==> config.mk <==
export PLATFORM = ihp-sg13g2
export DESIGN_NAME = branch_resolve_queue_flat
export DESIGN_NICKNAME = d
export VERILOG_FILES = /design/src/rtl/branch_resolve_queue_if.sv /design/src/rtl/branch_resolve_queue.sv /design/src/flat_wrapper.sv
export SDC_FILE = /design/constraint.sdc
export NUM_CORES = 1
export LEC_CHECK = 0
export ABC_AREA = 1
export BUFFER_PORTS_ARGS = -buffer_cell sg13g2_buf_1
export CELL_PAD_IN_SITES_DETAIL_PLACEMENT = 1
export CELL_PAD_IN_SITES_GLOBAL_PLACEMENT = 1
export CORE_UTILIZATION = 49
export DETAILED_ROUTE_END_ITERATION = 6
export GPL_ROUTABILITY_DRIVEN = 0
export PLACE_DENSITY = 0.79
export SYNTH_ARGS = -nofsm -noshare
export SYNTH_HDL_FRONTEND = slang
export SYNTH_SLANG_ARGS = --single-unit
export TNS_END_PERCENT = 50
==> constraint.sdc <==
create_clock -name clk -period 1.8 [get_ports clk]
set_input_delay 0.27 -clock clk [delete_from_list [all_inputs] [get_ports clk]]
set_output_delay 0.27 -clock clk [all_outputs]
set_load 0.03 [all_outputs]
==> src/rtl/branch_resolve_queue_if.sv <==
// Fetch/execute/predictor signal bundle for branch_resolve_queue.
// master = fetch/execute/predictor side, slave = the queue itself.
interface branch_resolve_queue_if #(
    parameter int unsigned DEPTH = 8,
    parameter int unsigned PCW   = 16
);
    localparam int unsigned CW = $clog2(DEPTH) + 1;

    logic           pred_valid;
    logic [PCW-1:0] pred_pc;
    logic           pred_taken;
    logic           pred_ready;
    logic           res_valid;
    logic           res_taken;
    logic           res_ready;
    logic           flush;
    logic           bht_write;
    logic [PCW-1:0] bht_write_pc;
    logic           bht_taken;
    logic           mispredict;
    logic [CW-1:0]  count;

    modport master (
        output pred_valid, pred_pc, pred_taken, res_valid, res_taken, flush,
        input  pred_ready, res_ready, bht_write, bht_write_pc, bht_taken,
               mispredict, count
    );

    modport slave (
        input  pred_valid, pred_pc, pred_taken, res_valid, res_taken, flush,
        output pred_ready, res_ready, bht_write, bht_write_pc, bht_taken,
               mispredict, count
    );
endinterface

==> src/rtl/branch_resolve_queue.sv <==
// In-order branch resolve queue feeding the branch history predictor's training port.
// Define BRQ_STATS_EN to add saturating pop/mispredict statistics counters.
module branch_resolve_queue #(
    parameter int unsigned DEPTH = 8,
    parameter int unsigned PCW   = 16
) (
    input  logic                   clk,
    input  logic                   reset,
    branch_resolve_queue_if.slave  brq
`ifdef BRQ_STATS_EN
    ,
    output logic [15:0]            stat_branches,
    output logic [15:0]            stat_mispredicts
`endif
);
    localparam int unsigned AW = $clog2(DEPTH);
    localparam int unsigned CW = AW + 1;

    logic [PCW-1:0]   pc_mem_q [DEPTH];
    logic [DEPTH-1:0] tk_mem_q;

    logic [AW-1:0]  head_q, head_d;
    logic [AW-1:0]  tail_q, tail_d;
    logic [CW-1:0]  count_q, count_d;
    logic           bw_q, bt_q, mis_q;
    logic [PCW-1:0] bpc_q;

    logic push, pop, mis_now, head_taken;

    always_comb begin
        brq.pred_ready = (count_q != CW'(DEPTH));
        brq.res_ready  = (count_q != '0) && !brq.flush;
        head_taken     = tk_mem_q[head_q];
        pop            = brq.res_valid && brq.res_ready;
        mis_now        = pop && (brq.res_taken != head_taken);
        push           = brq.pred_valid && brq.pred_ready && !brq.flush && !mis_now;

        head_d  = head_q;
        tail_d  = tail_q;
        count_d = count_q;
        // A mispredict squashes everything younger, including a same-cycle push.
        if (mis_now || brq.flush) begin
            head_d  = '0;
            tail_d  = '0;
            count_d = '0;
        end else begin
            if (pop)  head_d = head_q + 1'b1;
            if (push) tail_d = tail_q + 1'b1;
            case ({push, pop})
                2'b10:   count_d = count_q + 1'b1;
                2'b01:   count_d = count_q - 1'b1;
                default: count_d = count_q;
            endcase
        end
    end

    always_ff @(posedge clk) begin
        if (push) begin
            pc_mem_q[tail_q] <= brq.pred_pc;
            tk_mem_q[tail_q] <= brq.pred_taken;
        end
    end

    always_ff @(posedge clk or posedge reset) begin
        if (reset) begin
            head_q  <= '0;
            tail_q  <= '0;
            count_q <= '0;
            bw_q    <= 1'b0;
            bpc_q   <= '0;
            bt_q    <= 1'b0;
            mis_q   <= 1'b0;
        end else begin
            head_q  <= head_d;
            tail_q  <= tail_d;
            count_q <= count_d;
            bw_q    <= pop;
            bpc_q   <= pop ? pc_mem_q[head_q] : '0;
            bt_q    <= pop && brq.res_taken;
            mis_q   <= mis_now;
        end
    end

    assign brq.bht_write    = bw_q;
    assign brq.bht_write_pc = bpc_q;
    assign brq.bht_taken    = bt_q;
    assign brq.mispredict   = mis_q;
    assign brq.count        = count_q;

`ifdef BRQ_STATS_EN
    logic [15:0] stat_br_q, stat_mis_q;

    always_ff @(posedge clk or posedge reset) begin
        if (reset) begin
            stat_br_q  <= '0;
            stat_mis_q <= '0;
        end else begin
            if (pop && (stat_br_q != '1))
                stat_br_q <= stat_br_q + 16'd1;
            if (mis_now && (stat_mis_q != '1))
                stat_mis_q <= stat_mis_q + 16'd1;
        end
    end

    assign stat_branches    = stat_br_q;
    assign stat_mispredicts = stat_mis_q;
`endif
endmodule

==> src/flat_wrapper.sv <==
// flat-port wrapper written by rule: the top's interface ports become plain ports
module branch_resolve_queue_flat 
#(
    parameter int unsigned DEPTH = 8,
    parameter int unsigned PCW   = 16
)
  (clk, reset, brq_pred_valid, brq_pred_pc, brq_pred_taken, brq_res_valid, brq_res_taken, brq_flush, brq_pred_ready, brq_res_ready, brq_bht_write, brq_bht_write_pc, brq_bht_taken, brq_mispredict, brq_count);
  branch_resolve_queue_if #(.DEPTH(DEPTH), .PCW(PCW)) brq_i ();
  input  logic clk;
  input  logic reset;
  input wire logic [$bits(brq_i.pred_valid)-1:0] brq_pred_valid;
  input wire logic [$bits(brq_i.pred_pc)-1:0] brq_pred_pc;
  input wire logic [$bits(brq_i.pred_taken)-1:0] brq_pred_taken;
  input wire logic [$bits(brq_i.res_valid)-1:0] brq_res_valid;
  input wire logic [$bits(brq_i.res_taken)-1:0] brq_res_taken;
  input wire logic [$bits(brq_i.flush)-1:0] brq_flush;
  output wire logic [$bits(brq_i.pred_ready)-1:0] brq_pred_ready;
  output wire logic [$bits(brq_i.res_ready)-1:0] brq_res_ready;
  output wire logic [$bits(brq_i.bht_write)-1:0] brq_bht_write;
  output wire logic [$bits(brq_i.bht_write_pc)-1:0] brq_bht_write_pc;
  output wire logic [$bits(brq_i.bht_taken)-1:0] brq_bht_taken;
  output wire logic [$bits(brq_i.mispredict)-1:0] brq_mispredict;
  output wire logic [$bits(brq_i.count)-1:0] brq_count;
  assign brq_i.pred_valid = brq_pred_valid;
  assign brq_i.pred_pc = brq_pred_pc;
  assign brq_i.pred_taken = brq_pred_taken;
  assign brq_i.res_valid = brq_res_valid;
  assign brq_i.res_taken = brq_res_taken;
  assign brq_i.flush = brq_flush;
  assign brq_pred_ready = brq_i.pred_ready;
  assign brq_res_ready = brq_i.res_ready;
  assign brq_bht_write = brq_i.bht_write;
  assign brq_bht_write_pc = brq_i.bht_write_pc;
  assign brq_bht_taken = brq_i.bht_taken;
  assign brq_mispredict = brq_i.mispredict;
  assign brq_count = brq_i.count;
  branch_resolve_queue #(.DEPTH(DEPTH), .PCW(PCW)) u_core (.clk(clk), .reset(reset), .brq(brq_i));
endmodule
==> ihp-sg13g2_excerpts/config.mk <==
# Some lines of ihp-sg13g2/config.mk
# The design's config.mk overrides what is set with ?=.
export DONT_USE_CELLS += \
sg13g2_lgcp_1 \
sg13g2_sighold \
sg13g2_slgcp_1 \
sg13g2_dfrbp_2
export MIN_ROUTING_LAYER    ?= Metal2
export MAX_ROUTING_LAYER    ?= Metal5
==> ihp-sg13g2_excerpts/tech.lef <==
# Some lines of ihp-sg13g2/lef/sg13g2_tech.lef
LAYER Metal2
  TYPE ROUTING ;
  DIRECTION VERTICAL ;
  PITCH 0.48 ;
  WIDTH 0.20 ;
END Metal2
LAYER Metal3
  TYPE ROUTING ;
  DIRECTION HORIZONTAL ;
  PITCH 0.42 ;
  WIDTH 0.20 ;
END Metal3
LAYER Metal4
  TYPE ROUTING ;
  DIRECTION VERTICAL ;
  PITCH 0.48 ;
  WIDTH 0.20 ;
END Metal4
LAYER Metal5
  TYPE ROUTING ;
  DIRECTION HORIZONTAL ;
  PITCH 0.42 ;
  WIDTH 0.20 ;
END Metal5
# Some lines of ihp-sg13g2/lef/sg13g2_stdcell.lef
SITE CoreSite
  CLASS CORE ;
  SIZE 0.48 BY 3.78 ;
END CoreSite
==> ihp-sg13g2_excerpts/setRC.tcl <==
# Some lines of ihp-sg13g2/setRC.tcl
# kohm/um and pF/um, for estimates until the routed wires are extracted.
set_layer_rc -layer Metal2 -resistance 2.53519E-03 -capacitance 1.69121E-04
set_layer_rc -layer Metal3 -resistance 1.54329E-03 -capacitance 1.82832E-04
set_layer_rc -layer Metal4 -resistance 6.31424E-04 -capacitance 1.66454E-04
set_layer_rc -layer Metal5 -resistance 6.84051E-04 -capacitance 8.57431E-05
set_wire_rc -signal -resistance 2.07259E-03 -capacitance 1.73072E-04
set_wire_rc -clock -resistance 2.48603E-03 -capacitance 1.44812E-04
==> ihp-sg13g2_excerpts/cells.lib <==
/* An excerpt, not the whole library; the values are those that the flow read. It holds, for a
   selection of cell families, the type with the most instances after synthesis of the first run. It
   also covers part of the worst setup path after synthesis of the first run. Delay tables are given
   for some arcs of that path, cut to the rows and columns near its slews and loads. Where several
   tables fit an arc's edges, the slowest sets its delay; tables that set no delay on this path are
   left out. Other cells, attributes and tables are omitted. */
/* ihp-sg13g2/lib/sg13g2_stdcell_typ_1p20V_25C.lib */
library (sg13g2_stdcell_typ_1p20V_25C) {
  delay_model : table_lookup;
  capacitive_load_unit (1,pf);
  leakage_power_unit : "1pW";
  time_unit : "1ns";
  voltage_unit : "1V";
  nom_temperature : 25;
  nom_voltage : 1.2;
  operating_conditions (sg13g2_stdcell_typ_1p20V_25C) {
    process : 1;
    temperature : 25;
    voltage : 1.2;
  }
  lu_table_template (TIMING_DELAY_7x7ds1) {
    variable_1 : input_net_transition;
    variable_2 : total_output_net_capacitance;
  }
  cell (sg13g2_a21oi_2) {
    area : 14.5152;
    pin (Y) {
      direction : "output";
      function : "!((A1*A2)+B1)";
      max_capacitance : 0.6;
      timing () {
        related_pin : "B1";
        timing_sense : negative_unate;
        timing_type : combinational;
        when : "(A1 * !A2)";
        cell_fall (TIMING_DELAY_7x7ds1) {
          index_1 ("0.0186, 0.0966");
          index_2 ("0.001, 0.0468, 0.078");
          values ( \
            "0.0200406, 0.0739098, 0.108519", \
            "0.0394624, 0.119988, 0.157618" \
          );
        }
      }
    }
    pin (A1) {
      direction : "input";
      capacitance : 0.00581304;
      rise_capacitance : 0.00575811;
      fall_capacitance : 0.00586796;
    }
    pin (A2) {
      direction : "input";
      capacitance : 0.00608028;
      rise_capacitance : 0.00617136;
      fall_capacitance : 0.0059892;
    }
    pin (B1) {
      direction : "input";
      capacitance : 0.00564011;
      rise_capacitance : 0.00578165;
      fall_capacitance : 0.00549856;
    }
  }
  cell (sg13g2_dfrbpq_1) {
    area : 48.9888;
    cell_leakage_power : 510.516;
    pin (Q) {
      direction : "output";
      function : "IQ";
      max_capacitance : 0.3;
      timing () {
        related_pin : "CLK";
        timing_sense : non_unate;
        timing_type : rising_edge;
        cell_fall (TIMING_DELAY_7x7ds1) {
          index_1 ("0.0186, 0.0966");
          index_2 ("0.0234, 0.039, 0.0648, 0.108");
          values ( \
            "0.209118, 0.243731, 0.300859, 0.396453", \
            "0.246853, 0.281603, 0.338701, 0.434144" \
          );
        }
      }
    }
    pin (CLK) {
      direction : "input";
      capacitance : 0.00276968;
      rise_capacitance : 0.00296935;
      fall_capacitance : 0.00253673;
    }
    pin (D) {
      direction : "input";
      capacitance : 0.00141962;
      rise_capacitance : 0.00140953;
      fall_capacitance : 0.00142972;
    }
    pin (RESET_B) {
      direction : "input";
      capacitance : 0.00508666;
      rise_capacitance : 0.00509659;
      fall_capacitance : 0.00507838;
    }
    ff (IQ,IQN) {
      clear : "RESET_B'";
      clocked_on : "CLK";
      next_state : "D";
    }
  }
  cell (sg13g2_inv_1) {
    area : 5.4432;
    pin (Y) {
      direction : "output";
      function : "!(A)";
      max_capacitance : 0.3;
      timing () {
        related_pin : "A";
        timing_sense : negative_unate;
        timing_type : combinational;
        cell_fall (TIMING_DELAY_7x7ds1) {
          index_1 ("0.0966, 0.174, 0.3294");
          index_2 ("0.001, 0.0234");
          values ( \
            "0.0396842, 0.11785", \
            "0.0504068, 0.151895", \
            "0.0639681, 0.20284" \
          );
        }
      }
    }
    pin (A) {
      direction : "input";
      capacitance : 0.00286745;
      rise_capacitance : 0.0029192;
      fall_capacitance : 0.00281571;
    }
  }
  cell (sg13g2_nand2_1) {
    area : 7.2576;
    cell_leakage_power : 81.2456;
    pin (Y) {
      direction : "output";
      function : "!(A*B)";
      max_capacitance : 0.3;
      timing () {
        related_pin : "A";
        timing_sense : negative_unate;
        timing_type : combinational;
        cell_fall (TIMING_DELAY_7x7ds1) {
          index_1 ("0.0186, 0.0966");
          index_2 ("0.001, 0.0234");
          values ( \
            "0.0301493, 0.124142", \
            "0.0529312, 0.165599" \
          );
        }
      }
    }
    pin (A) {
      direction : "input";
      capacitance : 0.00288593;
      rise_capacitance : 0.00292764;
      fall_capacitance : 0.00284422;
    }
    pin (B) {
      direction : "input";
      capacitance : 0.00297812;
      rise_capacitance : 0.00309603;
      fall_capacitance : 0.0028602;
    }
  }
  cell (sg13g2_nand2_2) {
    area : 10.8864;
    pin (Y) {
      direction : "output";
      function : "!(A*B)";
      max_capacitance : 0.6;
      timing () {
        related_pin : "A";
        timing_sense : negative_unate;
        timing_type : combinational;
        cell_fall (TIMING_DELAY_7x7ds1) {
          index_1 ("0.0186, 0.0966");
          index_2 ("0.001, 0.0468");
          values ( \
            "0.027759, 0.128487", \
            "0.0486642, 0.169885" \
          );
        }
      }
    }
    pin (A) {
      direction : "input";
      capacitance : 0.00559162;
      rise_capacitance : 0.00568422;
      fall_capacitance : 0.00549903;
    }
    pin (B) {
      direction : "input";
      capacitance : 0.00571313;
      rise_capacitance : 0.00595231;
      fall_capacitance : 0.00547395;
    }
  }
  cell (sg13g2_nor2_2) {
    area : 10.8864;
    pin (Y) {
      direction : "output";
      function : "!(A+B)";
      max_capacitance : 0.3;
      timing () {
        related_pin : "B";
        timing_sense : negative_unate;
        timing_type : combinational;
        cell_rise (TIMING_DELAY_7x7ds1) {
          index_1 ("0.0186, 0.0966, 0.174");
          index_2 ("0.001, 0.0234");
          values ( \
            "0.0310609, 0.0993172", \
            "0.0515849, 0.133242", \
            "0.062146, 0.161613" \
          );
        }
      }
    }
    pin (A) {
      direction : "input";
      capacitance : 0.00580332;
      rise_capacitance : 0.0057576;
      fall_capacitance : 0.00584904;
    }
    pin (B) {
      direction : "input";
      capacitance : 0.00560432;
      rise_capacitance : 0.00575112;
      fall_capacitance : 0.00545751;
    }
  }
  cell (sg13g2_o21ai_1) {
    area : 9.072;
    cell_leakage_power : 126.64;
    pin (Y) {
      direction : "output";
      function : "!((A1+A2)*B1)";
      max_capacitance : 0.3;
    }
    pin (A1) {
      direction : "input";
      capacitance : 0.00337155;
      rise_capacitance : 0.00346418;
      fall_capacitance : 0.00327892;
    }
    pin (A2) {
      direction : "input";
      capacitance : 0.0033406;
      rise_capacitance : 0.00352754;
      fall_capacitance : 0.00315366;
    }
    pin (B1) {
      direction : "input";
      capacitance : 0.00320963;
      rise_capacitance : 0.00329962;
      fall_capacitance : 0.00311964;
    }
  }
}
=== Yosys cells after proc, flatten, opt, wreduce, memory -nomap -nowiden ===
Memory sizes are Yosys's and may differ from the RTL's.
Index checks and enable logic that the tools add are counted.

* Bits in registers: 37
* Bits in writable memories: 128
* Input port bits: 23
* Output and inout bits: 25
* Logic and storage cells: 49
* Memories: 1

* $add $sub $neg: 4
* $lt $le $gt $ge: 3
* Equality and inequality tests: 4
* Multiplexer cells: 14
* Reductions and logical operators: 15

{| class="wikitable"
|+ Memory list
! name !! depth !! width !! rd ports !! clocked after Yosys merged registers in !! wr ports !! line !! source
|-
| u_core.pc_mem_q || 8 || 16 || 1 || 0 || 1 || branch_resolve_queue.sv:19 || <nowiki>logic [PCW-1:0] pc_mem_q [DEPTH];</nowiki>
|}

{| class="wikitable"
|+ Operator list
! kind !! count
|-
| $mux W16 || 1
|-
| $mux W3 || 4
|-
| $bwmux W8 || 1
|-
| $logic_and A1 B1 Y1 || 8
|-
| $lt A3 B4 Y1 const B || 2
|-
| $pmux W4 S2 || 1
|-
| $add A3 B1 Y3 const B || 2
|-
| $add A4 B1 Y4 const B || 1
|-
| $mux W1 || 4
|-
| $mux W4 || 1
|-
| $ne A4 B4 Y1 const B || 1
|-
| $reduce_bool A2 Y1 || 2
|-
| $reduce_bool A4 Y1 || 1
|-
| $sub A4 B1 Y4 const B || 1
|-
| $bmux W1 S3 || 1
|-
| $demux W1 S3 || 1
|-
| $ge A3 B1 Y1 const B || 1
|-
| $reduce_bool A3 Y1 || 1
|-
| $eq A2 B1 Y1 const B || 1
|-
| $eq A2 B2 Y1 const B || 1
|-
| $logic_not A1 Y1 || 2
|-
| $logic_or A1 B1 Y1 || 1
|-
| $ne A1 B1 Y1 || 1
|}

=== Longest topological paths before layout ===
Gate-level depths: netlist of the first run.

* Word-level depth: 9
* Gate-level depth with buffers: 19
* Gate-level depth less buffers: 18

=== Worst setup path after synthesis of the first run ===
Ideal clock, no wire load.

* Kind: register to register
* Start: register u_core.count_q[0] (netlist: u_core.brq.count[0])
* End: register u_core.count_q[3] (netlist: u_core.brq.count[3])
* Library setup time: 0.119 ns
* Arrival time: 1.383 ns
* Required time: 1.681 ns
* Setup slack: 0.298 ns
* Cell stages (with the launch flop): 15
* Path buffers: 0
* Clock period less this slack: 1.502 ns
* Cells stage by stage: dfrbpq_1 -> inv_1 -> nand4_1 -> nand2_1 -> inv_1 -> nand3_1 -> nand2_2 -> nor2_2 -> a21oi_2 -> nand2_2 -> nand2_2 -> nand2_2 -> nand2_1 -> nand2_1 -> nand2_1

* Elaborated cells on any way between the ends: 17
* Those cells by class: 2 x add/sub; 3 x eq/ne; 2 x mux; 10 x reduce/logical

{| class="wikitable"
|+ RTL lines
! element !! line !! source
|-
| start, declared || branch_resolve_queue.sv:24 || <nowiki>logic [CW-1:0] count_q, count_d;</nowiki>
|-
| start signal, assigned || branch_resolve_queue.sv:76 || <nowiki>count_q <= count_d;</nowiki>
|-
| $ne A4 B4 Y1 (*) || branch_resolve_queue.sv:31 || <nowiki>brq.pred_ready = (count_q != CW'(DEPTH));</nowiki>
|-
| named net brq_pred_ready || flat_wrapper.sv:17 || <nowiki>output wire logic [$bits(brq_i.pred_ready)-1:0] brq_pred_ready;</nowiki>
|-
| $logic_and A1 B1 Y1 (*) (3 in series) || branch_resolve_queue.sv:36 || <nowiki>push = brq.pred_valid && brq.pred_ready && !brq.flush && !mis_now;</nowiki>
|-
| $eq A2 B1 Y1 or $eq A2 B2 Y1 (tied branches) || branch_resolve_queue.sv:49 || <nowiki>case ({push, pop})</nowiki>
|-
| $pmux W4 S2 || branch_resolve_queue.sv:49 ||
|-
| $mux W4 || branch_resolve_queue.sv:42 || <nowiki>if (mis_now || brq.flush) begin</nowiki>
|}

Mark *: on every way through the listed nets, which the timed path passes. The rest lies on a longest branch.
A chain may end at the register's enable or synchronous reset.

=== Final worst setup path of the first run ===
* Start: register u_core.count_q[0] (netlist: u_core.brq.count[0])
* End: memory u_core.pc_mem_q[6][11]

* Word-level cells in the longest chain between the ends: 8
* Elaborated cells on any way between the ends: 11
* Those cells by class: 1 x eq/ne; 2 x mux; 8 x reduce/logical

{| class="wikitable"
|+ Ends and longest elaborated chain
! element !! line !! source
|-
| $reduce_bool A4 Y1 || branch_resolve_queue.sv:32 || <nowiki>brq.res_ready = (count_q != '0) && !brq.flush;</nowiki>
|-
| $logic_and A1 B1 Y1 || branch_resolve_queue.sv:32 ||
|-
| $logic_and A1 B1 Y1 || branch_resolve_queue.sv:34 || <nowiki>pop = brq.res_valid && brq.res_ready;</nowiki>
|-
| $logic_and A1 B1 Y1 || branch_resolve_queue.sv:35 || <nowiki>mis_now = pop && (brq.res_taken != head_taken);</nowiki>
|-
| $logic_not A1 Y1 || branch_resolve_queue.sv:36 ||
|-
| $logic_and A1 B1 Y1 (*) || branch_resolve_queue.sv:36 ||
|-
| $mux W1 (*) || branch_resolve_queue.sv:58 || <nowiki>if (push) begin</nowiki>
|-
| $mux W1 (not written as such) (*) || branch_resolve_queue.sv:59 || <nowiki>pc_mem_q[tail_q] <= brq.pred_pc;</nowiki>
|-
| end, declared || branch_resolve_queue.sv:19 ||
|}

Every way passes the cells marked *; elsewhere a longest branch is shown, timed or not.

=== The excerpt's cells in the synthesized netlist of the first run ===
{| class="wikitable"
|+ Instances and area
! cell !! count !! total area (µm²)
|-
| nand2_1 || 176 || 1277.3
|-
| dfrbpq_1 || 165 || 8083.2
|-
| o21ai_1 || 140 || 1270.1
|-
| inv_1 || 33 || 179.6
|-
| nand2_2 || 9 || 98.0
|-
| a21oi_2 || 3 || 43.5
|-
| nor2_2 || 3 || 32.7
|-
| types not in the excerpt (21) || 288 || 2882.6
|-
| all cells || 817 || 13866.9
|}

=== Cell delays on the worst setup path before layout of the first run ===
Ideal clock, no wire load.

* Kind: register to register
* Launch clock arrival: 0.0000 ns

{| class="wikitable"
|+ Arc by arc
! cell !! pins !! transitions !! slew at the input (ns) !! fanout !! load capacitance (pF) !! cell delay (ns) !! arrival at the output (ns)
|-
| dfrbpq_1 || CLK -> Q || rise -> fall || 0.0000 || 4 || 0.0444 || 0.2466 || 0.2466
|-
| inv_1 || A -> Y || fall -> rise || 0.1412 || 4 || 0.0121 || 0.0957 || 0.3423
|-
| nand4_1 || A -> Y || rise -> fall || 0.0780 || 2 || 0.0328 || 0.3359 || 0.6782
|-
| nand2_1 || A -> Y || fall -> rise || 0.3833 || 3 || 0.0090 || 0.1267 || 0.8050
|-
| inv_1 || A -> Y || rise -> fall || 0.1091 || 1 || 0.0029 || 0.0482 || 0.8532
|-
| nand3_1 || C -> Y || fall -> rise || 0.0323 || 2 || 0.0114 || 0.0678 || 0.9210
|-
| nand2_2 || A -> Y || rise -> fall || 0.0810 || 5 || 0.0244 || 0.1044 || 1.0255
|-
| nor2_2 || B -> Y || fall -> rise || 0.0909 || 2 || 0.0088 || 0.0781 || 1.1036
|-
| a21oi_2 || B1 -> Y || rise -> fall || 0.0659 || 3 || 0.0146 || 0.0527 || 1.1562
|-
| nand2_2 || A -> Y || fall -> rise || 0.0800 || 2 || 0.0086 || 0.0492 || 1.2054
|-
| nand2_2 || A -> Y || rise -> fall || 0.0410 || 1 || 0.0055 || 0.0442 || 1.2497
|-
| nand2_2 || A -> Y || fall -> rise || 0.0342 || 1 || 0.0029 || 0.0271 || 1.2768
|-
| nand2_1 || A -> Y || rise -> fall || 0.0229 || 1 || 0.0028 || 0.0392 || 1.3160
|-
| nand2_1 || A -> Y || fall -> rise || 0.0312 || 1 || 0.0029 || 0.0319 || 1.3480
|-
| nand2_1 || A -> Y || rise -> fall || 0.0290 || 1 || 0.0014 || 0.0350 || 1.3830
|}

* Arrival time: 1.3830 ns
* Required time: 1.6808 ns
* Setup slack: 0.2978 ns

==> metrics.csv, run 1 <==
stage,metric,value,unit
setup_path,cp.arrival,1860,ps
setup_path,startpoint_type,flip-flop,
drt,ant_nets,0,
layout,nets,1106,
setup_path,cp_max_fo,8,
clocking,cts-root-buf,buf_8,
layout,drive_gt1_frac,0.0838,
synth,synth_ff_type,dfrbpq_1,
layout,design_area,16800,um^2
clocking,cts_num_sinks,165,
sta,min_period,1620,ps
run_status,status,finished with violations,
drt,viasPerCell,5.56,
sta,fanout_violations,1,
drt,wl_metal3,12.6,mm
setup_path,crit_type,flip-flop to flip-flop,
power_and_ir_drop,p_leak,681,nW
setup_path,critPathSlowestCell,dfrbpq_1,
synth,synth_comb_area_leader,simple AND/OR/NAND/NOR gates,
clocking,hold_buffers,0,
clocking,cts_made_buffers,49,
sta,finalSetupViolCount,0,
clocking,clk_latency,370,ps
drt,dr.max_layer_used,Metal4,
drt,wl_metal2,15.0,mm
synth,yosysTopAreaCell,dfrbpq_1,
layout,antenna_cells,0,
drt,drt-initial-drc-count,293,
setup_path,end_kind,flip-flop,
global_routing,grt_pass1_wl,43.9,mm
drt,metal4_length,393,um
floorplan,ios,48,
synth,ys_seq_area_frac,0.583,
layout,layout.cells.most_common,nand2_1,
synth,syn_avg_cell_area,17.0,um^2
placed_design,place_hpwl,20.8,mm
global_routing,grt_pass1_vias,6576,
synth,yosys_warnings,1,
drt,first_pass_iters,4,
synth,synth_mux_area_frac,0,
synth,syn_area,13900,um^2
layout,area_growth,20.9,%
drt,drc,0,
synth,synth_area_leaders,"dfrbpq_1 (58%), nand2_1 (9.2%), o21ai_1 (9.2%)",
setup_path,cpMostUsedCell,nand3_1,
synth,synth_compound_area_frac,0.121,
sta,hold_violations,0,
sta,fmax,0.616,GHz
synth,syn-instance-count,817,
floorplan,initial_core_util,0.498,
clocking,path_clk_slew,30,ps
floorplan,fp.dieArea,41300,um^2
sta,rsz0062_at_grt,false,
global_routing,antenna_found_initial,0,
clocking,cts_tree,done,
setup_path,path_cells,"inv_1, nand4_1, and3_2, nand3_1, nand3_1, nor2_2, nand2b_1, buf_4, buf_2, o21ai_1",
floorplan,die_w,203,um
setup_path,max_stage_delay,210,ps
sta,worst_slew_pin_slew,266,ps
power_and_ir_drop,irDropWorstVdd,48.3,mV
setup_path,cp.required,2040,ps
layout,final_cell_mix,"nand2_1 (176), dfrbpq_1 (163), o21ai_1 (140)",
global_routing,grt_max_degree,17,
run_status,violations,max-fanout violations,
synth,synthSimpleGateAreaFrac,0.223,
floorplan,tap_cells,0,
min_path,hp-class,input pin to flip-flop,
sta,period_share,0.902,
global_routing,track_usage,0.0930,
sta,skew,6.36,ps
drt,num_vias,6034,
power_and_ir_drop,powerDensity,742,nW/um^2
layout,nFillCells,1837,
floorplan,die_height,203,um
placed_design,io_buffers,47,
synth,synth_seq_cells,165,
sta,slew_headroom,0.894,
run,drv_cap,0,
power_and_ir_drop,p_total,12.4,mW
global_routing,gr-total-overflow,0,
synth,synth_cell_type_count,28,
drt,drt_wl_total,27.9,mm
synth,synth-xor-area-share,0.00419,
placed_design,placed_area,15200,um^2
clocking,clock_path_buffers,3,
floorplan,core-area,27900,um^2
floorplan,num_rows,44,
clocking,cts_max_level,5,
sta,drv_slew,0,
synth,synth_top_area_frac,0.583,
sta,holdWs,100,ps
sta,fin_setup_tns,0,ps
drt,routedWlPerCell,25.7,um
## metrics by stage
step,instances,utilization,worst slack (ps)
finish,1086,0.602,176
global route,1086,0.602,37.4
CTS,1085,0.601,108
detailed placement,1031,0.546,131
global placement,1031,0.546,167
floorplan,952,-,298
## synth_stat cells, drive strengths merged (4+ instances only)
cell      n
inv      40
nand2   185
dfrbpq  165
a22oi    14
nand2b   69
and3     17
buf      58
nor2     15
xnor2     4
o21ai   140
a21oi    26
nand3    73
nor2b     5
## timing repair
| item | CTS | global route |
|---|---|---|
| setup buffers | 0 | 1 |
| setup endpoints to repair | 0 | 50 |
| resized for setup | 0 | 5 |
## final timing paths
path / from / slack (ps) / cells past startpoint / to
worst max-delay path: u_core.brq.count[0]$_DFFE_PP0P_ / 180 / 10 / u_core.pc_mem_q[6][11]$_DFFE_PP_
worst min-delay path: brq_res_taken / 100 / 3 / u_core.brq.bht_taken$_DFF_PP0_
worst max register to register: u_core.brq.count[0]$_DFFE_PP0P_ / 180 / 10 / u_core.pc_mem_q[6][11]$_DFFE_PP_
worst min register to register: u_core.tk_mem_q[7]$_DFFE_PP_ / 280 / 2 / u_core.tk_mem_q[7]$_DFFE_PP_
max in group asynchronous: reset / 1270 / 3 / u_core.brq.count[1]$_DFFE_PP0P_
min in group asynchronous: reset / 250 / 2 / u_core.tail_q[2]$_DFFE_PP0P_
## area by class of cell
type / instances / area, um^2 / share of cell area
Sequential cell: 165 / 8090 / 0.482
Multi-Input combinational cell: 553 / 4840 / 0.288
Clock buffer: 49 / 1500 / 0.0897
Timing Repair Buffer: 138 / 1080 / 0.0643
Tie cell: 136 / 987 / 0.0589
Inverter: 40 / 245 / 0.0146
Clock inverter: 5 / 27.2 / 0.00162
## power breakdown
group          internal, mW  switching (mW)
clock                  2.64            1.22
combinational         0.806            1.35
sequential             6.14           0.290
total                  9.58            2.86
## critical path: cells and delay by family (launching register included)
| family | cells | cell delay [ps] |
|---|---|---|
| buf+inv | 3 | 350 |
| simple gates | 6 | 830 |
| compound gates | 1 | 100 |
| flops | 1 | 210 |
## sequential cells by signal, summed over array words and instances (netlist names)
register / cells
u_core.pc_mem_q: 128
u_core.brq.bht_write_pc: 16
u_core.tk_mem_q: 8
u_core.brq.count: 4
u_core.head_q: 3
u_core.tail_q: 3
u_core.brq.bht_taken: 1
u_core.brq.bht_write: 1
u_core.brq.mispredict: 1
## routing by layer
metal   vias up  global-route usage
Metal1     3231                   -
Metal2     2737               0.234
Metal3       66               0.148
Metal4        0                   0
Metal5        -                   0
## logic make-up after synthesis
| family | count (synthesis) |
|---|---|
| xor+xnor | 4 |
| buf+inv | 98 |
| flops | 165 |
| compound gates | 180 |
| other cells | 1 |
| simple gates | 369 |
Note: power is estimated with default switching activity, not from simulation.
==> run 2, diff against run 1 <==
Settings changed: CAP_MARGIN set to 20, MAX_ROUTING_LAYER set to Metal4, PLACE_DENSITY 0.79 to unset, PLACE_DENSITY_LB_ADDON set to 0.05.
==> metrics.csv, run 2 (synthesis gave the netlist of run 1 again) <==
stage,metric,value,unit,change
layout,multi_input_area,4850,um^2,was 4840 um^2
sta,min_period,1740,ps,was 1620 ps
clocking,cts_tree,done,,unchanged
floorplan,core-area,27900,um^2,unchanged
sta,rsz0062_at_grt,true,,was false
floorplan,ios,48,,unchanged
sta,hold_violations,0,,unchanged
power_and_ir_drop,p_leak,681,nW,about the same
clocking,cts-root-buf,buf_8,,unchanged
drt,viasPerCell,5.73,,was 5.56
placed_design,place_inst,1029,,"was 1,031"
sta,finalSetupViolCount,0,,unchanged
setup_path,crit_type,flip-flop to flip-flop,,unchanged
drt,drc,0,,unchanged
global_routing,grt.metal3_usage,0.150,,was 0.148
clocking,clock_path_buffers,3,,unchanged
clocking,clk_latency,380,ps,was 370 ps
placed_design,place_ws,50.5,ps,was 131 ps
clocking,hold_buffers,0,,unchanged
floorplan,num_rows,44,,unchanged
global_routing,grt_max_degree,17,,unchanged
sta,setup_ws,63.2,ps,was 176 ps
drt,drt-initial-drc-count,270,,was 293
clocking,cts_max_level,5,,unchanged
layout,nFillCells,1810,,"was 1,837"
floorplan,tap_cells,0,,unchanged
min_path,hold_depth,3,,unchanged
layout,ff_latch_area,8090,um^2,about the same
setup_path,cp.arrival,1990,ps,was 1860 ps
clocking,cts_num_sinks,165,,unchanged
run_status,status,finished with violations,,unchanged
global_routing,grt_pass1_vias,6804,,"was 6,576"
min_path,hold_end,u_core.brq.bht_taken$_DFF_PP0_,,unchanged
sta,fin_setup_tns,0,ps,unchanged
drt,routedWlPerCell,27.1,um,was 25.7 um
layout,regMostFlops,u_core.pc_mem_q,,unchanged
layout,drive_gt1_frac,0.0957,,was 0.0838
setup_path,r2r_slack,60,ps,was 180 ps
drt,ant_nets,0,,unchanged
global_routing,globalRoutemetal4Util,0.000324,,was 0
power_and_ir_drop,powerDensity,742,nW/um^2,about the same
drt,num_vias,6229,,"was 6,034"
global_routing,track_usage,0.134,,was 0.0930
global_routing,grt.busiest_layer,Metal2,,unchanged
clocking,path_clk_slew,30,ps,about the same
setup_path,cp_max_fo,8,,unchanged
sta,slew_headroom,0.893,,was 0.894
placed_design,place_hpwl,21.6,mm,was 20.8 mm
clocking,cts_made_buffers,49,,unchanged
global_routing,gr-total-overflow,0,,unchanged
layout,final_cells,1087,,"was 1,086"
global_routing,antenna_found_initial,0,,unchanged
power_and_ir_drop,irDropWorstVdd,14.2,mV,was 48.3 mV
sta,fanout_violations,1,,unchanged
power_and_ir_drop,sequentialPowerShare,0.516,,about the same
sta,holdWs,99.1,ps,was 100 ps
layout,layout.cells.most_common,nand2_1,,unchanged
global_routing,grt_pass1_wl,46.6,mm,was 43.9 mm
drt,first_pass_iters,4,,unchanged
sta,drv_slew,0,,unchanged
power_and_ir_drop,p_sw,2.88,mW,was 2.86 mW
setup_path,startpoint_type,flip-flop,,unchanged
run,drv_cap,0,,unchanged
sta,period_share,0.965,,was 0.902
layout,nets,1107,,"was 1,106"
power_and_ir_drop,switching_share,0.231,,was 0.230
power_and_ir_drop,p_int,9.59,mW,was 9.58 mW
setup_path,end_kind,flip-flop,,unchanged
min_path,hp-class,input pin to flip-flop,,unchanged
power_and_ir_drop,comb_power_share,0.174,,about the same
drt,drt_wl_total,29.4,mm,was 27.9 mm
floorplan,die_height,203,um,unchanged
layout,area_growth,21.2,%,was 20.9%
power_and_ir_drop,clkPwrFrac,0.310,,about the same
floorplan,fp.dieArea,41300,um^2,unchanged
floorplan,die_w,203,um,unchanged
layout,antenna_cells,0,,unchanged
layout,final_cell_mix,"nand2_1 (173), dfrbpq_1 (162), o21ai_1 (140)",,"was nand2_1 (176), dfrbpq_1 (163), o21ai_1 (140)"
setup_path,cp.required,2050,ps,was 2040 ps
sta,fmax,0.576,GHz,was 0.616 GHz
layout,largest_reg_flops,128,,unchanged
floorplan,initial_core_util,0.498,,unchanged
setup_path,worstReg2RegStart,u_core.head_q[0]$_DFFE_PP0P_,,was u_core.brq.count[0]$_DFFE_PP0P_
setup_path,timing.rr.end,u_core.brq.count[3]$_DFFE_PP0P_,,was u_core.pc_mem_q[6][11]$_DFFE_PP_
global_routing,metal2_usage,0.248,,was 0.234
setup_path,r2r_cells,17,,was 10
run_status,violations,max-fanout violations,,unchanged
sta,worst_slew_pin_slew,269,ps,was 266 ps
placed_design,io_buffers,47,,unchanged
sta,skew,12.6,ps,was 6.36 ps
min_path,min_from,brq_res_taken,,unchanged
==> run 2: layer usage <==
metal | vias to the layer above | routed length (um)
Metal4 | 0 | 253
Metal2 | 2934 | 16400
Metal1 | 3232 | -
Metal5 | - | 0
Metal3 | 63 | 12700
==> run 2: critical path: stages, from the launching register on <==
cell      delay [ps]
dfrbpq_2         240
buf_1            100
nand2b_2          30
nand3_1          110
nand2_2           70
nand2_2           50
nand2_1           50
nand3_1          180
nand3_1          120
buf_1            100
nand2_2          110
nor2_2           100
a21oi_2           70
nand2_2           60
nand3_1           90
nand2_1           60
nand2_1           60
nand2_1           40
==> run 2: per-stage QoR <==
| step | utilization | total power, mW | instance area, um^2 |
|---|---|---|---|
| 5_1_grt | 0.603 | 13.0 | 16800 |
| 3_5_place_dp | 0.545 | 8.59 | 15200 |
| 4_1_cts | 0.600 | 12.5 | 16700 |
| 6_report | 0.603 | 12.5 | 16800 |
| 3_3_place_gp | 0.545 | 8.48 | 15200 |
| 2_1_floorplan | - | 8.01 | 14800 |
==> run 2: area by class of cell <==
type / instances / share of cell area
clock inverters: 5 / 0.00162
inverters: 40 / 0.0146
repair buffers: 139 / 0.0655
multi-input cells: 553 / 0.289
clock buffers: 49 / 0.0895
tie cells: 136 / 0.0587
flip-flops and latches: 165 / 0.481
==> run 2: power groups by stage <==
stage	Combinational [mW]	Clock [mW]	Sequential (mW)
after floorplan	1.53	0	6.48
after global placement	2.04	0	6.44
after detailed placement	2.12	0	6.48
after CTS	2.14	3.90	6.44
after global routing	2.44	4.07	6.49
final	2.17	3.87	6.44
==> run 2: repair_timing <==
| item | in CTS | in global routing |
|---|---|---|
| gates resized for setup | 0 | 17 |
| setup buffers | 0 | 4 |
| setup endpoints to repair | 0 | 118 |
| endpoints found under the hold margin | 0 | 0 |
==> run 2: worst max-delay path by stage <==
stage,startpoint,cells after the start,to
finish,u_core.head_q[0]$_DFFE_PP0P_,17,u_core.brq.count[3]$_DFFE_PP0P_
global placement,u_core.head_q[0]$_DFFE_PP0P_,13,u_core.pc_mem_q[6][10]$_DFFE_PP_
detailed placement,u_core.head_q[0]$_DFFE_PP0P_,12,u_core.pc_mem_q[6][10]$_DFFE_PP_
floorplan,u_core.brq.count[0]$_DFFE_PP0P_,14,u_core.brq.count[3]$_DFFE_PP0P_
global route,u_core.head_q[0]$_DFFE_PP0P_,17,u_core.brq.count[3]$_DFFE_PP0P_
CTS,u_core.head_q[0]$_DFFE_PP0P_,13,u_core.pc_mem_q[6][10]$_DFFE_PP_
==> run 3, diff against run 2 <==
Settings changed: CORE_MARGIN set to 20.
==> metrics.csv, run 3 (synthesis gave the netlist of run 1 again) <==
stage,metric,value,unit,change
setup_path,startpoint_type,flip-flop,,unchanged
clocking,hold_buffers,0,,unchanged
layout,nFillCells,1796,,"was 1,810"
global_routing,grt_pass1_vias,6769,,"was 6,804"
clocking,path_clk_slew,30,ps,about the same
layout,ff_latch_area,8090,um^2,unchanged
sta,min_period,1690,ps,was 1740 ps
power_and_ir_drop,switching_share,0.232,,was 0.231
placed_design,place_hpwl,21.3,mm,was 21.6 mm
power_and_ir_drop,powerDensity,743,nW/um^2,was 742 nW/um^2
power_and_ir_drop,p_leak,642,nW,was 681 nW
drt,drt-initial-drc-count,263,,was 270
min_path,hp-class,input pin to flip-flop,,unchanged
setup_path,cp_max_fo,5,,was 8
sta,period_share,0.939,,was 0.965
power_and_ir_drop,sequentialPowerShare,0.515,,was 0.516
floorplan,core-area,27300,um^2,"was 27,900 um^2"
sta,worst_slew_pin_slew,397,ps,was 269 ps
global_routing,grt_max_degree,17,,unchanged
min_path,min_from,brq_res_taken,,unchanged
setup_path,end_kind,flip-flop,,unchanged
setup_path,timing.rr.end,u_core.brq.count[2]$_DFFE_PP0P_,,was u_core.brq.count[3]$_DFFE_PP0P_
min_path,hold_end,u_core.brq.bht_taken$_DFF_PP0_,,unchanged
global_routing,track_usage,0.128,,was 0.134
placed_design,place_ws,-26.0,ps,was 50.5 ps
layout,largest_reg_flops,128,,unchanged
global_routing,gr-total-overflow,0,,unchanged
layout,final_cells,1090,,"was 1,087"
layout,layout.cells.most_common,nand2_1,,unchanged
layout,final_cell_mix,"nand2_1 (174), dfrbpq_1 (162), o21ai_1 (140)",,"was nand2_1 (173), dfrbpq_1 (162), o21ai_1 (140)"
drt,num_vias,6255,,"was 6,229"
layout,area_growth,21.4,%,was 21.2%
floorplan,initial_core_util,0.508,,was 0.498
sta,drv_slew,0,,unchanged
clocking,cts_made_buffers,49,,unchanged
layout,regMostFlops,u_core.pc_mem_q,,unchanged
setup_path,r2r_cells,17,,unchanged
drt,ant_nets,0,,unchanged
clocking,cts_max_level,5,,unchanged
sta,setup_ws,110,ps,was 63.2 ps
setup_path,cp.required,2040,ps,was 2050 ps
floorplan,die_height,208,um,was 203 um
sta,finalSetupViolCount,0,,unchanged
power_and_ir_drop,p_sw,2.91,mW,was 2.88 mW
placed_design,place_inst,1030,,"was 1,029"
sta,fmax,0.592,GHz,was 0.576 GHz
global_routing,antenna_found_initial,0,,unchanged
run_status,status,finished with violations,,unchanged
run,drv_cap,0,,unchanged
layout,drive_gt1_frac,0.0954,,was 0.0957
drt,drt_wl_total,29.3,mm,was 29.4 mm
drt,viasPerCell,5.74,,was 5.73
layout,multi_input_area,4850,um^2,about the same
clocking,cts_tree,done,,unchanged
drt,first_pass_iters,4,,unchanged
power_and_ir_drop,comb_power_share,0.176,,was 0.174
run_status,violations,max-fanout violations,,unchanged
clocking,cts-root-buf,buf_8,,unchanged
power_and_ir_drop,p_int,9.60,mW,was 9.59 mW
sta,fanout_violations,1,,unchanged
sta,hold_violations,0,,unchanged
clocking,clk_latency,370,ps,was 380 ps
floorplan,num_rows,43,,was 44
clocking,clock_path_buffers,3,,unchanged
sta,skew,5.41,ps,was 12.6 ps
power_and_ir_drop,clkPwrFrac,0.309,,was 0.310
power_and_ir_drop,irDropWorstVdd,11.4,mV,was 14.2 mV
floorplan,ios,48,,unchanged
floorplan,fp.dieArea,43400,um^2,"was 41,300 um^2"
placed_design,io_buffers,47,,unchanged
layout,antenna_cells,0,,unchanged
setup_path,crit_type,flip-flop to flip-flop,,unchanged
setup_path,cp.arrival,1930,ps,was 1990 ps
floorplan,tap_cells,0,,unchanged
setup_path,r2r_slack,110,ps,was 60 ps
global_routing,grt_pass1_wl,45.6,mm,was 46.6 mm
setup_path,worstReg2RegStart,u_core.head_q[0]$_DFFE_PP0P_,,unchanged
clocking,cts_num_sinks,165,,unchanged
layout,nets,1110,,"was 1,107"
drt,drc,0,,unchanged
drt,routedWlPerCell,26.9,um,was 27.1 um
sta,slew_headroom,0.842,,was 0.893
min_path,hold_depth,3,,unchanged
floorplan,die_w,208,um,was 203 um
run 3: cell types whose count changed in the layout (fill, tap and decap cells not counted), sizes merged:
cell  change
buf       +3
run 3: what timing repair did:
item | in CTS | in global routing
setup buffers | 2 | 4
setup endpoints to repair | 18 | 99
pin swaps | 0 | 3
cloned | 0 | 0
gates resized for setup | 1 | 15
run 3: how the worst max path moves through the flow:
stage | to | startpoint | slack, ps
2_1_floorplan | u_core.brq.count[3]$_DFFE_PP0P_ | u_core.brq.count[0]$_DFFE_PP0P_ | 300
3_3_place_gp | u_core.pc_mem_q[6][14]$_DFFE_PP_ | u_core.head_q[0]$_DFFE_PP0P_ | 50
3_5_place_dp | u_core.pc_mem_q[6][6]$_DFFE_PP_ | u_core.head_q[0]$_DFFE_PP0P_ | -30
4_1_cts | u_core.pc_mem_q[2][4]$_DFFE_PP_ | u_core.head_q[1]$_DFFE_PP0P_ | 20
5_1_grt | u_core.brq.count[2]$_DFFE_PP0P_ | u_core.head_q[0]$_DFFE_PP0P_ | -40
6_report | u_core.brq.count[2]$_DFFE_PP0P_ | u_core.head_q[0]$_DFFE_PP0P_ | 110
run 3: through the flow:
stage	setup TNS (ps)	utilization	total power, mW	hold slack [ps]	instance area (um^2)
after floorplan	0	-	8.01	265	14800
after global routing	-94.7	0.616	13.0	88.0	16800
final	0	0.616	12.5	86.2	16800
after CTS	0	0.614	12.5	61.9	16800
after global placement	0	0.557	8.49	276	15200
after detailed placement	-128	0.557	8.60	279	15200
run 3: worst max-delay path: stages (launching register included):
cell	delay (ps)
dfrbpq_2	230
buf_2	110
nand2b_2	40
nand3_1	110
nand2_2	70
nand2_2	40
nand2_1	40
nand3_1	160
nand3_1	130
buf_1	100
nand2_2	110
inv_2	60
a21oi_2	60
nor2_2	90
inv_2	60
a21oi_2	60
o21ai_1	50
o21ai_1	40
run 3: area by class of cell:
type / instances / area share
multi-input cells: 553 / 0.288
flip-flops and latches: 165 / 0.481
clock buffers: 49 / 0.0894
repair buffers: 142 / 0.0674
inverters: 40 / 0.0146
clock inverters: 5 / 0.00162
tie cells: 136 / 0.0586
run 3: power groups by stage:
stage	Sequential, mW	Clock, mW	Combinational (mW)
after global routing	6.50	4.05	2.47
after detailed placement	6.47	0	2.13
final	6.44	3.86	2.20
after floorplan	6.48	0	1.53
after global placement	6.44	0	2.05
after CTS	6.45	3.88	2.17
run 3: layer usage:
layer | track usage | part of all wire | up-vias | routed length, um
Metal2 | 0.229 | 0.55 | 2926 | 16100
Metal5 | - | 0 | - | 0
Metal4 | 0.00196 | 0.022 | 0 | 643
Metal3 | 0.147 | 0.43 | 82 | 12600
Metal1 | - | - | 3247 | -
